<file path="src/rtl/stack_op_sequencer.sv">
// Purpose : sequences push/pop/peek strobes to an 8-bit LIFO stack for one stack op per handshake.
// Latency : accept edge to rsp_valid = PUSH 2, POP/TOS/NOT/DUP 3, ADD/SUB/AND 4, rejected op 1.
// Backpr. : cmd_ready is high only in IDLE; cmd_valid is ignored while busy. Optional macro STACK_SEQ_HIWATER_EN.
module stack_op_sequencer #(
  parameter int DEPTH = 31,
  parameter int W     = 8
) (
  input  logic         clk,
  input  logic         rst,
  input  logic         cmd_valid,
  output logic         cmd_ready,
  input  logic [2:0]   cmd_op,
  input  logic [W-1:0] cmd_data,
  output logic         rsp_valid,
  output logic [W-1:0] rsp_data,
  output logic         rsp_err,
  output logic [4:0]   depth,
  output logic         st_clr,
  output logic         st_push,
  output logic         st_pop,
  output logic         st_tos,
  output logic [W-1:0] st_din,
  input  logic [W-1:0] st_dout
`ifdef STACK_SEQ_HIWATER_EN
  ,
  output logic [4:0]   hiwater
`endif
);

  localparam logic [2:0] OP_PUSH = 3'b000;
  localparam logic [2:0] OP_POP  = 3'b001;
  localparam logic [2:0] OP_TOS  = 3'b010;
  localparam logic [2:0] OP_ADD  = 3'b011;
  localparam logic [2:0] OP_SUB  = 3'b100;
  localparam logic [2:0] OP_AND  = 3'b101;
  localparam logic [2:0] OP_NOT  = 3'b110;
  localparam logic [2:0] OP_DUP  = 3'b111;

  localparam logic [4:0] DEPTH_MAX = 5'(DEPTH);

  typedef enum logic [2:0] {
    S_IDLE,
    S_POP1,
    S_POP2,
    S_TOS1,
    S_EXEC,
    S_RESP
  } state_t;

  state_t state, state_nxt;

  // latched command and first popped operand (old top of stack)
  logic [2:0]   op_q;
  logic [W-1:0] data_q;
  logic [W-1:0] opa;

  // combinational controls produced by the FSM
  logic         op_ld;
  logic         opa_ld;
  logic         push_nxt;
  logic         rsp_ld;
  logic         rsp_err_nxt;
  logic [W-1:0] rsp_data_nxt;
  logic [W-1:0] res;
  logic         hw_rd;
  logic         err_ovf;
  logic         err_udf;
  logic         cmd_binary;
  logic         q_binary;
  logic [4:0]   depth_nxt;

  // the stack is cleared whenever reset is asserted
  assign st_clr    = ~rst;
  assign cmd_ready = (state == S_IDLE);

  // reject checks on the offered command, evaluated against the current depth
  always_comb begin
    cmd_binary = (cmd_op == OP_ADD) || (cmd_op == OP_SUB) || (cmd_op == OP_AND);
    q_binary   = (op_q == OP_ADD) || (op_q == OP_SUB) || (op_q == OP_AND);
    err_ovf    = ((cmd_op == OP_PUSH) || (cmd_op == OP_DUP)) && (depth == DEPTH_MAX);
    err_udf    = (((cmd_op == OP_POP) || (cmd_op == OP_TOS) ||
                   (cmd_op == OP_NOT) || (cmd_op == OP_DUP)) && (depth == 5'd0)) ||
                 (cmd_binary && (depth < 5'd2));
`ifdef STACK_SEQ_HIWATER_EN
    hw_rd      = (cmd_op == OP_NOT) && cmd_data[W-1];
`else
    hw_rd      = 1'b0;
`endif
  end

  // ALU: b is the last entry read from the stack, opa the earlier-popped top
  always_comb begin
    res = '0;
    case (op_q)
      OP_PUSH: res = data_q;
      OP_POP:  res = st_dout;
      OP_TOS:  res = st_dout;
      OP_ADD:  res = st_dout + opa;
      OP_SUB:  res = st_dout - opa;
      OP_AND:  res = st_dout & opa;
      OP_NOT:  res = ~st_dout;
      OP_DUP:  res = st_dout;
      default: res = '0;
    endcase
  end

  // next-state and per-cycle control decode
  always_comb begin
    state_nxt    = state;
    op_ld        = 1'b0;
    opa_ld       = 1'b0;
    push_nxt     = 1'b0;
    rsp_ld       = 1'b0;
    rsp_err_nxt  = 1'b0;
    rsp_data_nxt = '0;
    case (state)
      S_IDLE: begin
        if (cmd_valid) begin
          op_ld = 1'b1;
          if (hw_rd) begin
            // hiwater readout answers directly without touching the stack
            state_nxt    = S_RESP;
            rsp_ld       = 1'b1;
`ifdef STACK_SEQ_HIWATER_EN
            rsp_data_nxt = W'(hiwater);
`endif
          end else if (err_ovf || err_udf) begin
            state_nxt    = S_RESP;
            rsp_ld       = 1'b1;
            rsp_err_nxt  = 1'b1;
            rsp_data_nxt = '0;
          end else begin
            case (cmd_op)
              OP_PUSH:         state_nxt = S_EXEC;
              OP_TOS, OP_DUP:  state_nxt = S_TOS1;
              default:         state_nxt = S_POP1;
            endcase
          end
        end
      end
      S_POP1: begin
        state_nxt = q_binary ? S_POP2 : S_EXEC;
      end
      S_POP2: begin
        // st_dout holds the old top popped in POP1
        opa_ld    = 1'b1;
        state_nxt = S_EXEC;
      end
      S_TOS1: begin
        state_nxt = S_EXEC;
      end
      S_EXEC: begin
        push_nxt     = (op_q != OP_POP) && (op_q != OP_TOS);
        rsp_ld       = 1'b1;
        rsp_data_nxt = res;
        state_nxt    = S_RESP;
      end
      S_RESP: begin
        state_nxt = S_IDLE;
      end
      default: begin
        state_nxt = S_IDLE;
      end
    endcase
  end

  // depth follows the stack head: it moves on the edge where a strobe is seen by the stack
  always_comb begin
    depth_nxt = depth;
    if (st_push) begin
      depth_nxt = depth + 5'd1;
    end else if (st_pop) begin
      depth_nxt = depth - 5'd1;
    end
  end

  // FSM state register
  always_ff @(posedge clk) begin
    if (!rst) begin
      state <= S_IDLE;
    end else begin
      state <= state_nxt;
    end
  end

  // registered strobes, response and datapath
  always_ff @(posedge clk) begin
    if (!rst) begin
      op_q      <= '0;
      data_q    <= '0;
      opa       <= '0;
      rsp_valid <= 1'b0;
      rsp_err   <= 1'b0;
      rsp_data  <= '0;
      st_push   <= 1'b0;
      st_pop    <= 1'b0;
      st_tos    <= 1'b0;
      st_din    <= '0;
      depth     <= '0;
    end else begin
      if (op_ld) begin
        op_q   <= cmd_op;
        data_q <= cmd_data;
      end
      if (opa_ld) begin
        opa <= st_dout;
      end
      rsp_valid <= (state_nxt == S_RESP);
      rsp_err   <= rsp_err_nxt;
      if (rsp_ld) begin
        rsp_data <= rsp_data_nxt;
      end
      st_push <= push_nxt;
      if (push_nxt) begin
        st_din <= res;
      end
      st_pop <= (state_nxt == S_POP1) || (state_nxt == S_POP2);
      st_tos <= (state_nxt == S_TOS1);
      depth  <= depth_nxt;
    end
  end

`ifdef STACK_SEQ_HIWATER_EN
  // peak depth since reset; a readout restarts tracking from the current depth
  always_ff @(posedge clk) begin
    if (!rst) begin
      hiwater <= '0;
    end else if ((state == S_IDLE) && cmd_valid && hw_rd) begin
      hiwater <= depth_nxt;
    end else if (depth_nxt > hiwater) begin
      hiwater <= depth_nxt;
    end
  end
`endif

endmodule

</file>
<file path="config.mk">
export PLATFORM = ihp-sg13g2
export DESIGN_NAME = stack_op_sequencer
export DESIGN_NICKNAME = d
export VERILOG_FILES = /design/src/rtl/stack_op_sequencer.sv
export SDC_FILE = /design/constraint.sdc
export NUM_CORES = 1
export LEC_CHECK = 0
export ABC_AREA = 0
export BUFFER_PORTS_ARGS = -buffer_cell sg13g2_buf_2
export CORE_UTILIZATION = 50
export CTS_CLUSTER_DIAMETER = 200
export CTS_CLUSTER_SIZE = 7
export DETAILED_ROUTE_END_ITERATION = 10
export HOLD_SLACK_MARGIN = 0.05
export PLACE_DENSITY = 0.83
export SYNTH_ARGS = -nofsm -noshare
export SYNTH_HDL_FRONTEND = slang
export SYNTH_SLANG_ARGS = --single-unit
</file>
<file path="constraint.sdc">
create_clock -name clk -period 3.3 [get_ports clk]
set_clock_uncertainty 0.15 [all_clocks]
set_input_delay 0.99 -clock clk [delete_from_list [all_inputs] [get_ports clk]]
set_output_delay 0.99 -clock clk [all_outputs]
set_load 0.03 [all_outputs]
</file>
After elaboration in Yosys (flattened, before gate mapping)
Index checks and enable logic that the tools add are counted.

Add/sub/neg operators: 4. $mul: 0. Div/mod/pow operators: 0. Magnitude comparators: 1. Equality and inequality tests: 25. Shifts and indexed selects: 0. Multiplexer cells: 16. Bitwise logic cells: 3. Reductions and logical operators: 24.

Operator list (count): 8-bit case mux with 6 select lines (1); 3-bit equality test (second input constant) (10); 3-bit by 2-bit equality test with 1-bit output (second input constant) (8); 3-bit by 1-bit equality test with 1-bit output (second input constant) (4); 3-bit case mux with 4 select lines (1); 1-bit logical OR (11); 5-bit 2-to-1 mux (2); 3-bit logical NOT (3); 3-bit 2-to-1 mux (3); 8-bit adder (1); 8-bit bitwise AND (1); 8-bit 2-to-1 mux (1); 8-bit inverter (1); 8-bit subtractor (1); 1-bit 2-to-1 mux (6); 3-bit case mux with 2 select lines (1); 5-bit by 1-bit adder with 5-bit output (second input constant) (1); 5-bit equality test (second input constant) (1); 5-bit logical NOT (1); 5-bit by 2-bit < comparator with 1-bit output (second input constant) (1); 5-bit by 1-bit subtractor with 5-bit output (second input constant) (1); 1-bit logical AND (4); 2-bit OR reduction (2); 3-bit by 1-bit inequality test with 1-bit output (second input constant) (1); 6 further kinds (6).

Register bits after elaboration: 48. Bits in latches: 0. Bits in writable memories: 0. Memory bits (read-only): 0. Bits of input ports: 22. Output and inout bits: 28. Word-level logic and storage cells: 85. Memories: 0.

Longest topological paths before layout
Gate-level depths: netlist of run 1.

Depth after elaboration: 12. Mapped depth: 13. Depth with buffers taken out: 9.

Worst setup path before layout of run 1
Ideal clock, no wire load.

Kind: input to output. Start point: input port rst. End point: output port st_clr. Arrival: 1.397 ns. Required time: 2.160 ns. Setup slack: 0.763 ns. Stages: 3. Buffers on the path: 2. Path through: inv_1 > buf_1 > buf_1.

Word-level cells in the longest chain between the ends: 1.

Ends and longest elaborated chain: from (decl) (line 9) `input logic rst,`; 1-bit inverter (line 73) `assign st_clr = ~rst;`; to (decl) (line 18) `output logic st_clr,`.

No other way between the ends.

Worst setup path in the final report of run 1
Start point: input port st_dout[1]. End point: register st_din[7].

Word-level cells in the longest chain between the ends: 2. Elaborated cells on any way between the ends: 3. Classes of those cells: 2 x add/sub; 1 x mux.

Ends and longest elaborated chain: from (decl) (line 23) `input logic [W-1:0] st_dout`; 8-bit adder or 8-bit subtractor (tied branches) (line 98, 99); 8-bit case mux with 6 select lines * (line 94) `case (op_q)`; to (signal assigned) (line 215) `st_din <= res;`; to (decl) (line 22) `output logic [W-1:0] st_din,`.

Mark *: on every way between the ends. The rest lies on a longest branch, timed or not. A chain may end at the register's enable or synchronous reset.

==> flow_summary.ini, run 1 <==
[status]
status = complete, no violations

[synth]
synth_comb_area_leader = simple AND/OR/NAND/NOR gates
ys_ff_latch = 48
netlist_area_mm2 = 0.00618
netlist_instances = 443
syn_area_per_cell_um2 = 14.0
ys_seq_area_share_pct = 38.0
synth_simple_gate_area_share_pct = 27.5
synthXorXnorAreaFrac_pct = 6.57
synth_compound_area_share_pct = 17.7
ys_warn_count = 1
synth_mux_area_share_pct = 1.76
synth_cell_type_count = 34

[routing]
drtIter0Drc = 252
dr.pass1.iters = 4
wl_mm = 12.3
viasPerCell = 5.99
ant_nets = 0
wl_per_cell_um = 22.8
drcViolationCount = 0
vias = 3238

[clock_tree]
tritoncts = built
cts_buffers = 9
h-tree-depth = 3
clkLatencyLatePin_ns = 0.23
hold_buffers = 0
cts_setup_buffers = 0
clk_pin_slew_worst_paths_ns = 0.04
clk_path_buf_depth = 2
cts_root_buf = buf_4
cts.sinks = 48
post_cts_resize_count = 0

[critical_path]
cp.required_ns = 3.25
cp.arrival_ns = 2.76
critPathKind = in2reg
startpoint = st_dout[1]
reg2reg_from = op_q[0]$_SDFFE_PN0P_
endpoint_kind = flip-flop
worst-path-max-fanout = 8
startpoint_type = input port

[floorplan]
tap_cells = 0
start_util_pct = 50.9
fp.dieH_um = 146
die_area_mm2 = 0.0214
rows = 29
die_w_um = 146
ios = 50
core-area_mm2 = 0.0122

[global_route]
antenna_found_initial = 0
grt_pass1_wl_mm = 19.7
grt-ovfl-total = 0
track_usage_pct = 7.89
grt_max_degree = 9
grt_pass1_vias = 3160

[timing]
setup_viol = 0
fanout_violations = 0
rsz0062_at_grt = no
maxSlewViolCount = 0
max_slew.worst_pin.slew_ns = 0.583
post-route-period-util_pct = 85.3
slew_headroom_pct = 76.7
fin_crit_ns = 2.82
fmax_mhz = 355
fin_tns_setup_ns = 0
hold_viol = 0

[power_and_ir_drop]
leakagePower_uw = 0.347
peakVddDrop_uv = 3150
power.density_mw_per_mm2 = 272
finalPower_uw = 1880

[place]
hpwl_mm = 9.77
gp_congestion = 0.500
numPortBuffers = 49

[flow_run]
drv_cap = 0

[finish]
final_nets = 565
synthToLayoutAreaGrowth_pct = 12.0
regArea_mm2 = 0.00235
drive_above_1_share_pct = 11.6
multi_input_area_mm2 = 0.00331
antenna_cells = 0
fillers = 708

[min_path]
hold_path.class = reg2reg
hp-start = rsp_data[5]$_SDFFE_PN0P_
state kept, by name, summed over array words and instances (netlist names):
| signal | cells |
|---|---|
| state | 3 |
| data_q | 8 |
| st_push | 1 |
| opa | 8 |
| st_pop | 1 |
| st_tos | 1 |
| rsp_data | 8 |
| rsp_valid | 1 |
| op_q | 3 |
| depth | 5 |
| rsp_err | 1 |
| st_din | 8 |
Yosys cell counts:
master	n	area [um2]
inv_1	19	103
nand2b_1	8	72.6
buf_1	29	210
nand4_1	5	54.4
tiehi	1	7.26
xor2_1	9	131
nor2b_1	9	81.6
nand3b_1	4	50.8
and3_1	4	50.8
buf_4	4	58.1
and4_1	3	43.5
or4_1	2	29.0
buf_16	1	45.4
nor3_1	14	127
buf_2	3	27.2
nor4_2	2	43.5
or2_1	6	54.4
dfrbpq_1	48	2350
a21oi_1	51	463
xnor2_1	19	276
o21ai_1	32	290
nor3_2	1	16.3
nand2_1	46	334
a21o_1	5	63.5
nor4_1	2	21.8
mux2_1	6	109
and2_1	18	163
nor2_1	39	283
or3_1	5	63.5
a22oi_1	12	130
nand2_2	2	21.8
a221oi_1	10	145
nand3_1	21	191
buf_8	3	70.8
final timing paths:
path                                                  to  slack, ns  depth (start not counted)
worst max-delay path              st_din[7]$_SDFFE_PN0P_       0.48                         12
worst min-delay path            rsp_data[5]$_SDFFE_PN0P_       0.16                          2
worst max register to register    st_din[7]$_SDFFE_PN0P_       0.89                         11
worst min register to register  rsp_data[5]$_SDFFE_PN0P_       0.16                          2
worst max-delay path: stages:
cell and delay, ns:
buf_2 0.07, buf_1 0.13, inv_1 0.08, o21ai_1 0.07
a221oi_1 0.33, a221oi_1 0.17, o21ai_1 0.36, buf_1 0.19
nand2_2 0.08, o21ai_1 0.13, nor4_2 0.08, o21ai_1 0.09
through the flow:
stage / hold WS, ns / instances / util, % / instance area, um2 / setup slack, ns
final: 0.159 / 541 / 57.0 / 6930 / 0.485
after floorplan: 0.128 / 490 / - / 6520 / 0.763
after global placement: 0.143 / 532 / 55.9 / 6800 / 0.473
after CTS: 0.164 / 541 / 57.0 / 6930 / 0.537
after global routing: 0.180 / 541 / 57.0 / 6930 / 0.309
after detailed placement: 0.151 / 532 / 55.9 / 6800 / 0.295
area by class of cell:
cell class | instances | share of cell area (%)
Clock buffer | 9 | 1.89
Timing Repair Buffer | 82 | 9.87
Inverter | 19 | 1.49
Multi-Input combinational cell | 335 | 47.8
Tie cell | 48 | 5.03
Sequential cell | 48 | 33.9
placed cells by master, fill, tap and decap left out, drive strengths merged, types with 4 or more instances in the layout:
cell type and count:
a21o 5, a21oi 51, a221oi 10, a22oi 12, and2 18, and3 4, buf 91, dfrbpq 48
inv 19, mux2 6, nand2 48, nand2b 8, nand3 21, nand3b 4, nand4 5, nor2 39
nor2b 9, nor3 15, nor4 4, o21ai 32, or2 6, or3 5, tiehi 48, xnor2 19
xor2 9
routing by layer:
layer / wire length (um) / GRT usage (%) / up-vias
Metal2: 6920 / 21.6 / 1420
Metal1: - / - / 1707
Metal5: 3 / 0 / -
Metal3: 5000 / 11.2 / 109
Metal4: 429 / 0.0648 / 2
logic make-up (layout without fill, tap and decap cells):
logic type,after synthesis,in the layout
simple gates,191,191
buf+inv,59,110
flops,48,48
xor+xnor,28,28
compound gates,110,110
other cells,1,48
mux,6,6
report_power, final:
group	internal, uW	switching (uW)	total (uW)
Combinational	246	411	657
Clock	100	131	232
Sequential	937	58.8	996
No activity file was read; power rests on OpenSTA's default activity.
==> run 2, diff against run 1 <==
--- a/config.mk
+++ b/config.mk
@@ -5,14 +5,14 @@
 export SDC_FILE = /design/constraint.sdc
 export NUM_CORES = 1
 export LEC_CHECK = 0
-export ABC_AREA = 0
+export ABC_AREA = 1
 export BUFFER_PORTS_ARGS = -buffer_cell sg13g2_buf_2
 export CORE_UTILIZATION = 50
-export CTS_CLUSTER_DIAMETER = 200
+export CTS_CLUSTER_DIAMETER = 60
 export CTS_CLUSTER_SIZE = 7
 export DETAILED_ROUTE_END_ITERATION = 10
 export HOLD_SLACK_MARGIN = 0.05
-export PLACE_DENSITY = 0.83
+export PLACE_DENSITY = 0.85
 export SYNTH_ARGS = -nofsm -noshare
 export SYNTH_HDL_FRONTEND = slang
 export SYNTH_SLANG_ARGS = --single-unit
==> flow_summary.ini, run 2 <==
[clock_tree]
post_cts_resize_count = 0
clkLatencyLatePin_ns = 0.23
clk_path_buf_depth = 2
hold_buffers = 0
tritoncts = built
cts_buffers = 9
cts.sinks = 48
cts_setup_buffers = 0
clk_pin_slew_worst_paths_ns = 0.05
cts_root_buf = buf_4
h-tree-depth = 3

[critical_path]
endpoint_kind = output pin
worst-path-max-fanout = 7
cp.arrival_ns = 1.34
startpoint_type = input port
critPathKind = in2out
r2r_cells = 17
cp.required_ns = 2.16

[synth]
synth_top_area_share_pct = 46.3
synth_common_cells = 51 x o21ai_1, 50 x nand2_1, 48 x dfrbpq_1, 48 x inv_1, 44 x a21oi_1
synth_cell_type_count = 26
ys_seq_area_share_pct = 46.3
ys_warn_count = 1
ys.flop_type = dfrbpq_1
netlist_area_mm2 = 0.00508
syn_area_per_cell_um2 = 13.8
ys_ff_latch = 48
synthTopCellsByArea = dfrbpq_1 46%, o21ai_1 9.1%, a21oi_1 7.9%
netlist_instances = 367
yosys.area.top_type = dfrbpq_1
yosysMostFrequentCell = o21ai_1

[status]
status = complete, no violations

[routing]
drcViolationCount = 0
drtIter0Drc = 178
ant_nets = 0
wl_mm = 9.69
vias = 2604
viasPerCell = 5.47
dr.pass1.iters = 4
wl_per_cell_um = 20.3

[finish]
final_nets = 500
postLayoutCoreUtil_pct = 61.0
fillers = 544
antenna_cells = 0
synthToLayoutAreaGrowth_pct = 18.5
fin_area_mm2 = 0.00602
regArea_mm2 = 0.00235
layout_commonest_cell = o21ai_1
drive_above_1_share_pct = 15.5
multi_input_area_mm2 = 0.00235
mostFrequentLayoutCells = 51 x o21ai_1, 50 x nand2_1, 49 x buf_2

[global_route]
grt_max_degree = 9
antenna_found_initial = 0
grt-ovfl-total = 0
grt_pass1_wl_mm = 15.7
track_usage_pct = 7.60
grt_pass1_vias = 2631

[timing]
fin_tns_setup_ns = 0
fmax_mhz = 403
rsz0062_at_grt = no
slew_headroom_pct = 85.7
post-route-period-util_pct = 75.2
fin_crit_ns = 2.48
maxSlewViolCount = 0
hold_viol = 0
fanout_violations = 0
timing.hold.ws_ns = 0.143
setup_viol = 0
max_slew.worst_pin.slew_ns = 0.359

[min_path]
hold_path.class = reg2reg
holdPathStages = 2

[floorplan]
fp.dieH_um = 136
die_area_mm2 = 0.0184
tap_cells = 0
start_util_pct = 51.5
ios = 50
die_w_um = 136
rows = 26
core-area_mm2 = 0.00986

[power_and_ir_drop]
intPower_uw = 1380
leakagePower_uw = 0.266
p_seq_share_pct = 51.4
switching_share_pct = 34.2
power.density_mw_per_mm2 = 348
switchingPower_uw = 715
finalPower_uw = 2090
clkPwrFrac_pct = 10.7
combPwrFrac_pct = 37.9
peakVddDrop_uv = 4990

[place]
numPortBuffers = 49
hpwl_mm = 7.94
gp_congestion = 0.495
placed_area_mm2 = 0.00589

[flow_run]
drv_cap = 0
run 2: cell count changes in the layout (fill, tap and decap cells not counted), moves of 6 or more:
cell	previous run	this run
inv_1	19	48
nand2_2	2	9
buf_1	33	14
a21oi_1	51	44
o21ai_1	32	51
and2_1	18	2
xor2_1	9	3
xnor2_1	19	12
nor3_1	14	6
a22oi_1	12	2
or2_1	6	0
mux2_1	6	0
nor2b_1	9	1
run 2: per-stage QoR:
stage / cells / worst slack [ns]
2_1_floorplan: 414 / 0.734
3_3_place_gp: 467 / 0.771
3_5_place_dp: 467 / 0.746
4_1_cts: 476 / 0.805
5_1_grt: 476 / 0.770
6_report: 476 / 0.818
run 2: logic make-up (layout without fill, tap and decap cells):
kind of cell              after synthesis  after routing  share of synthesized area, %
buffers and inverters                  61            123                          7.22
other                                   1             48                         0.143
xor gates and xnor gates               15             15                          4.29
DFF                                    48             48                          46.3
AOI/OAI and AO/OA                     108            108                          20.5
and+or+nand+nor                       134            134                          21.5
run 2: cell type report:
class,count,area share [%]
Multi-Input combinational cell,257,39.1
Sequential cell,48,39.1
Timing Repair Buffer,63,9.08
Tie cell,48,5.79
Inverter,51,4.76
Clock buffer,9,2.17
run 2: power by group through the flow:
stage / Sequential, uW / Clock, uW / Combinational, uW
2_1_floorplan: 1150 / 0 / 485
3_3_place_gp: 1080 / 0 / 764
3_5_place_dp: 1090 / 0 / 790
4_1_cts: 1080 / 235 / 793
5_1_grt: 1090 / 256 / 885
6_report: 1080 / 224 / 793
run 2: critical path, cell delays in order:
cell	delay (ns)
buf_2	0.09
inv_1	0.11
buf_2	0.15
run 2: path summary, 6_finish.rpt:
check	startpoint	endpoint	slack (ns)
max	rst	st_clr	0.82
min	data_q[0]$_SDFFE_PN0P_	data_q[0]$_SDFFE_PN0P_	0.14
min reg2reg	data_q[0]$_SDFFE_PN0P_	data_q[0]$_SDFFE_PN0P_	0.14
max reg2reg	op_q[2]$_SDFFE_PN0P_	rsp_data[6]$_SDFFE_PN0P_	1.20
run 2: per-layer routing:
metal   up-vias  wire length (um)  GRT usage (%)
Metal4        0               474          0.153
Metal5        -                 0              0
Metal3       79              4030           11.5
Metal1     1423                 -              -
Metal2     1102              5180           19.8
==> run 3, diff against run 2 <==
==> constraint.sdc (replaced) <==
create_clock -name clk -period 2.4 [get_ports clk]
set_clock_uncertainty 0.15 [all_clocks]
set_input_delay 0.72 -clock clk [delete_from_list [all_inputs] [get_ports clk]]
set_output_delay 0.72 -clock clk [all_outputs]
set_load 0.03 [all_outputs]
==> flow_summary.ini, run 3 (synthesized netlist as in run 2, its figures left out) <==
[floorplan]
die_w_um = 136
die_area_mm2 = 0.0184
start_util_pct = 51.5
fp.dieH_um = 136
ios = 50
core-area_mm2 = 0.00986
tap_cells = 0
rows = 26

[clock_tree]
post_cts_resize_count = 0
clk_pin_slew_worst_paths_ns = 0.05
hold_buffers = 0
cts.sinks = 48
cts_buffers = 9
cts_root_buf = buf_4
tritoncts = built
cts_setup_buffers = 0
clk_path_buf_depth = 2
h-tree-depth = 3
clkLatencyLatePin_ns = 0.23

[critical_path]
endpoint_kind = flip-flop
reg2reg_from = op_q[2]$_SDFFE_PN0P_
cp.required_ns = 2.36
startpoint = op_q[2]$_SDFFE_PN0P_
cp.arrival_ns = 2.01
worst-path-max-fanout = 8
critPathKind = reg2reg
startpoint_type = flip-flop
rrSetupSlack_ns = 0.35

[finish]
final_nets = 500
fillers = 577
multi_input_area_mm2 = 0.00235
mostFrequentLayoutCells = 51 x o21ai_1, 50 x nand2_1, 49 x buf_2
regArea_mm2 = 0.00235
drive_above_1_share_pct = 15.5
layout_commonest_cell = o21ai_1
synthToLayoutAreaGrowth_pct = 18.5
postLayoutCoreUtil_pct = 61.0
antenna_cells = 0

[flow_run]
drv_cap = 0

[min_path]
hp-start = data_q[6]$_SDFFE_PN0P_
hold_path.class = reg2reg

[global_route]
grt-ovfl-total = 0
grt_pass1_vias = 2506
grt_max_degree = 9
grt_pass1_wl_mm = 15.6
antenna_found_initial = 0
track_usage_pct = 7.59

[status]
status = complete, no violations

[routing]
drtIter0Drc = 181
wl_mm = 9.68
drcViolationCount = 0
dr.pass1.iters = 4
viasPerCell = 5.44
wl_per_cell_um = 20.3
vias = 2590
ant_nets = 0

[timing]
post-route-period-util_pct = 85.4
max_slew.worst_pin.slew_ns = 0.340
timing.hold.ws_ns = 0.144
slew_headroom_pct = 86.4
fin_crit_ns = 2.05
fmax_mhz = 488
finalWorstSetupSlack_ns = 0.350
maxSlewViolCount = 0
fin_tns_setup_ns = 0
setup_viol = 0
fanout_violations = 0
hold_viol = 0
rsz0062_at_grt = no

[power_and_ir_drop]
leakagePower_uw = 0.257
peakVddDrop_uv = 4380
power.density_mw_per_mm2 = 478

[place]
hpwl_mm = 7.97
gp_congestion = 0.502
numPortBuffers = 49
dp_slack_ns = 0.187
[run 3: final cells by class]
class / instances / area share, %
multi-input combinational: 257 / 39.1
sequential: 48 / 39.1
timing repair buffer: 63 / 9.08
tie: 48 / 5.79
inverter: 51 / 4.76
clock buffer: 9 / 2.17
[run 3: worst max-delay path: stages, from the launching register on]
cell and delay, ns:
dfrbpq_1 0.24, inv_4 0.04, nand3_1 0.26, nand2_1 0.08, nand2_1 0.10, nand3_1 0.09, a21oi_2 0.08, o21ai_1 0.17
nand2_1 0.09, nand2_2 0.06, nand2_2 0.06, nand2_2 0.04, nand2_2 0.05, nand2_2 0.05, nand2_2 0.06, nand3_1 0.05
nand3_1 0.10, nand2_2 0.06, nand2_2 0.05, a21oi_2 0.06
[run 3: worst paths after layout]
check,cells past startpoint,to
worst max-delay path,19,rsp_data[7]$_SDFFE_PN0P_
worst min-delay path,2,data_q[6]$_SDFFE_PN0P_
worst max register to register,19,rsp_data[7]$_SDFFE_PN0P_
worst min register to register,2,data_q[6]$_SDFFE_PN0P_
[run 3: metrics by stage]
| step | power (uW) | instances | instance area (um2) |
|---|---|---|---|
| 6_report | 2870 | 476 | 6020 |
| 5_1_grt | 3070 | 476 | 6020 |
| 4_1_cts | 2890 | 476 | 6020 |
| 3_5_place_dp | 2580 | 467 | 5890 |
| 3_3_place_gp | 2550 | 467 | 5890 |
| 2_1_floorplan | 2250 | 414 | 5420 |
[run 3: routing by layer]
layer   vias up  routed length [um]  GRT usage (%)
Metal4        0                 326              0
Metal5        -                   0              0
Metal2     1111                5220           20.2
Metal1     1426                   -              -
Metal3       53                4140           11.2
[run 3: report_power, final]
group	internal (uW)	total, uW	switching (uW)
logic	382	1090	706
registers	1370	1480	108
clock network	138	304	166
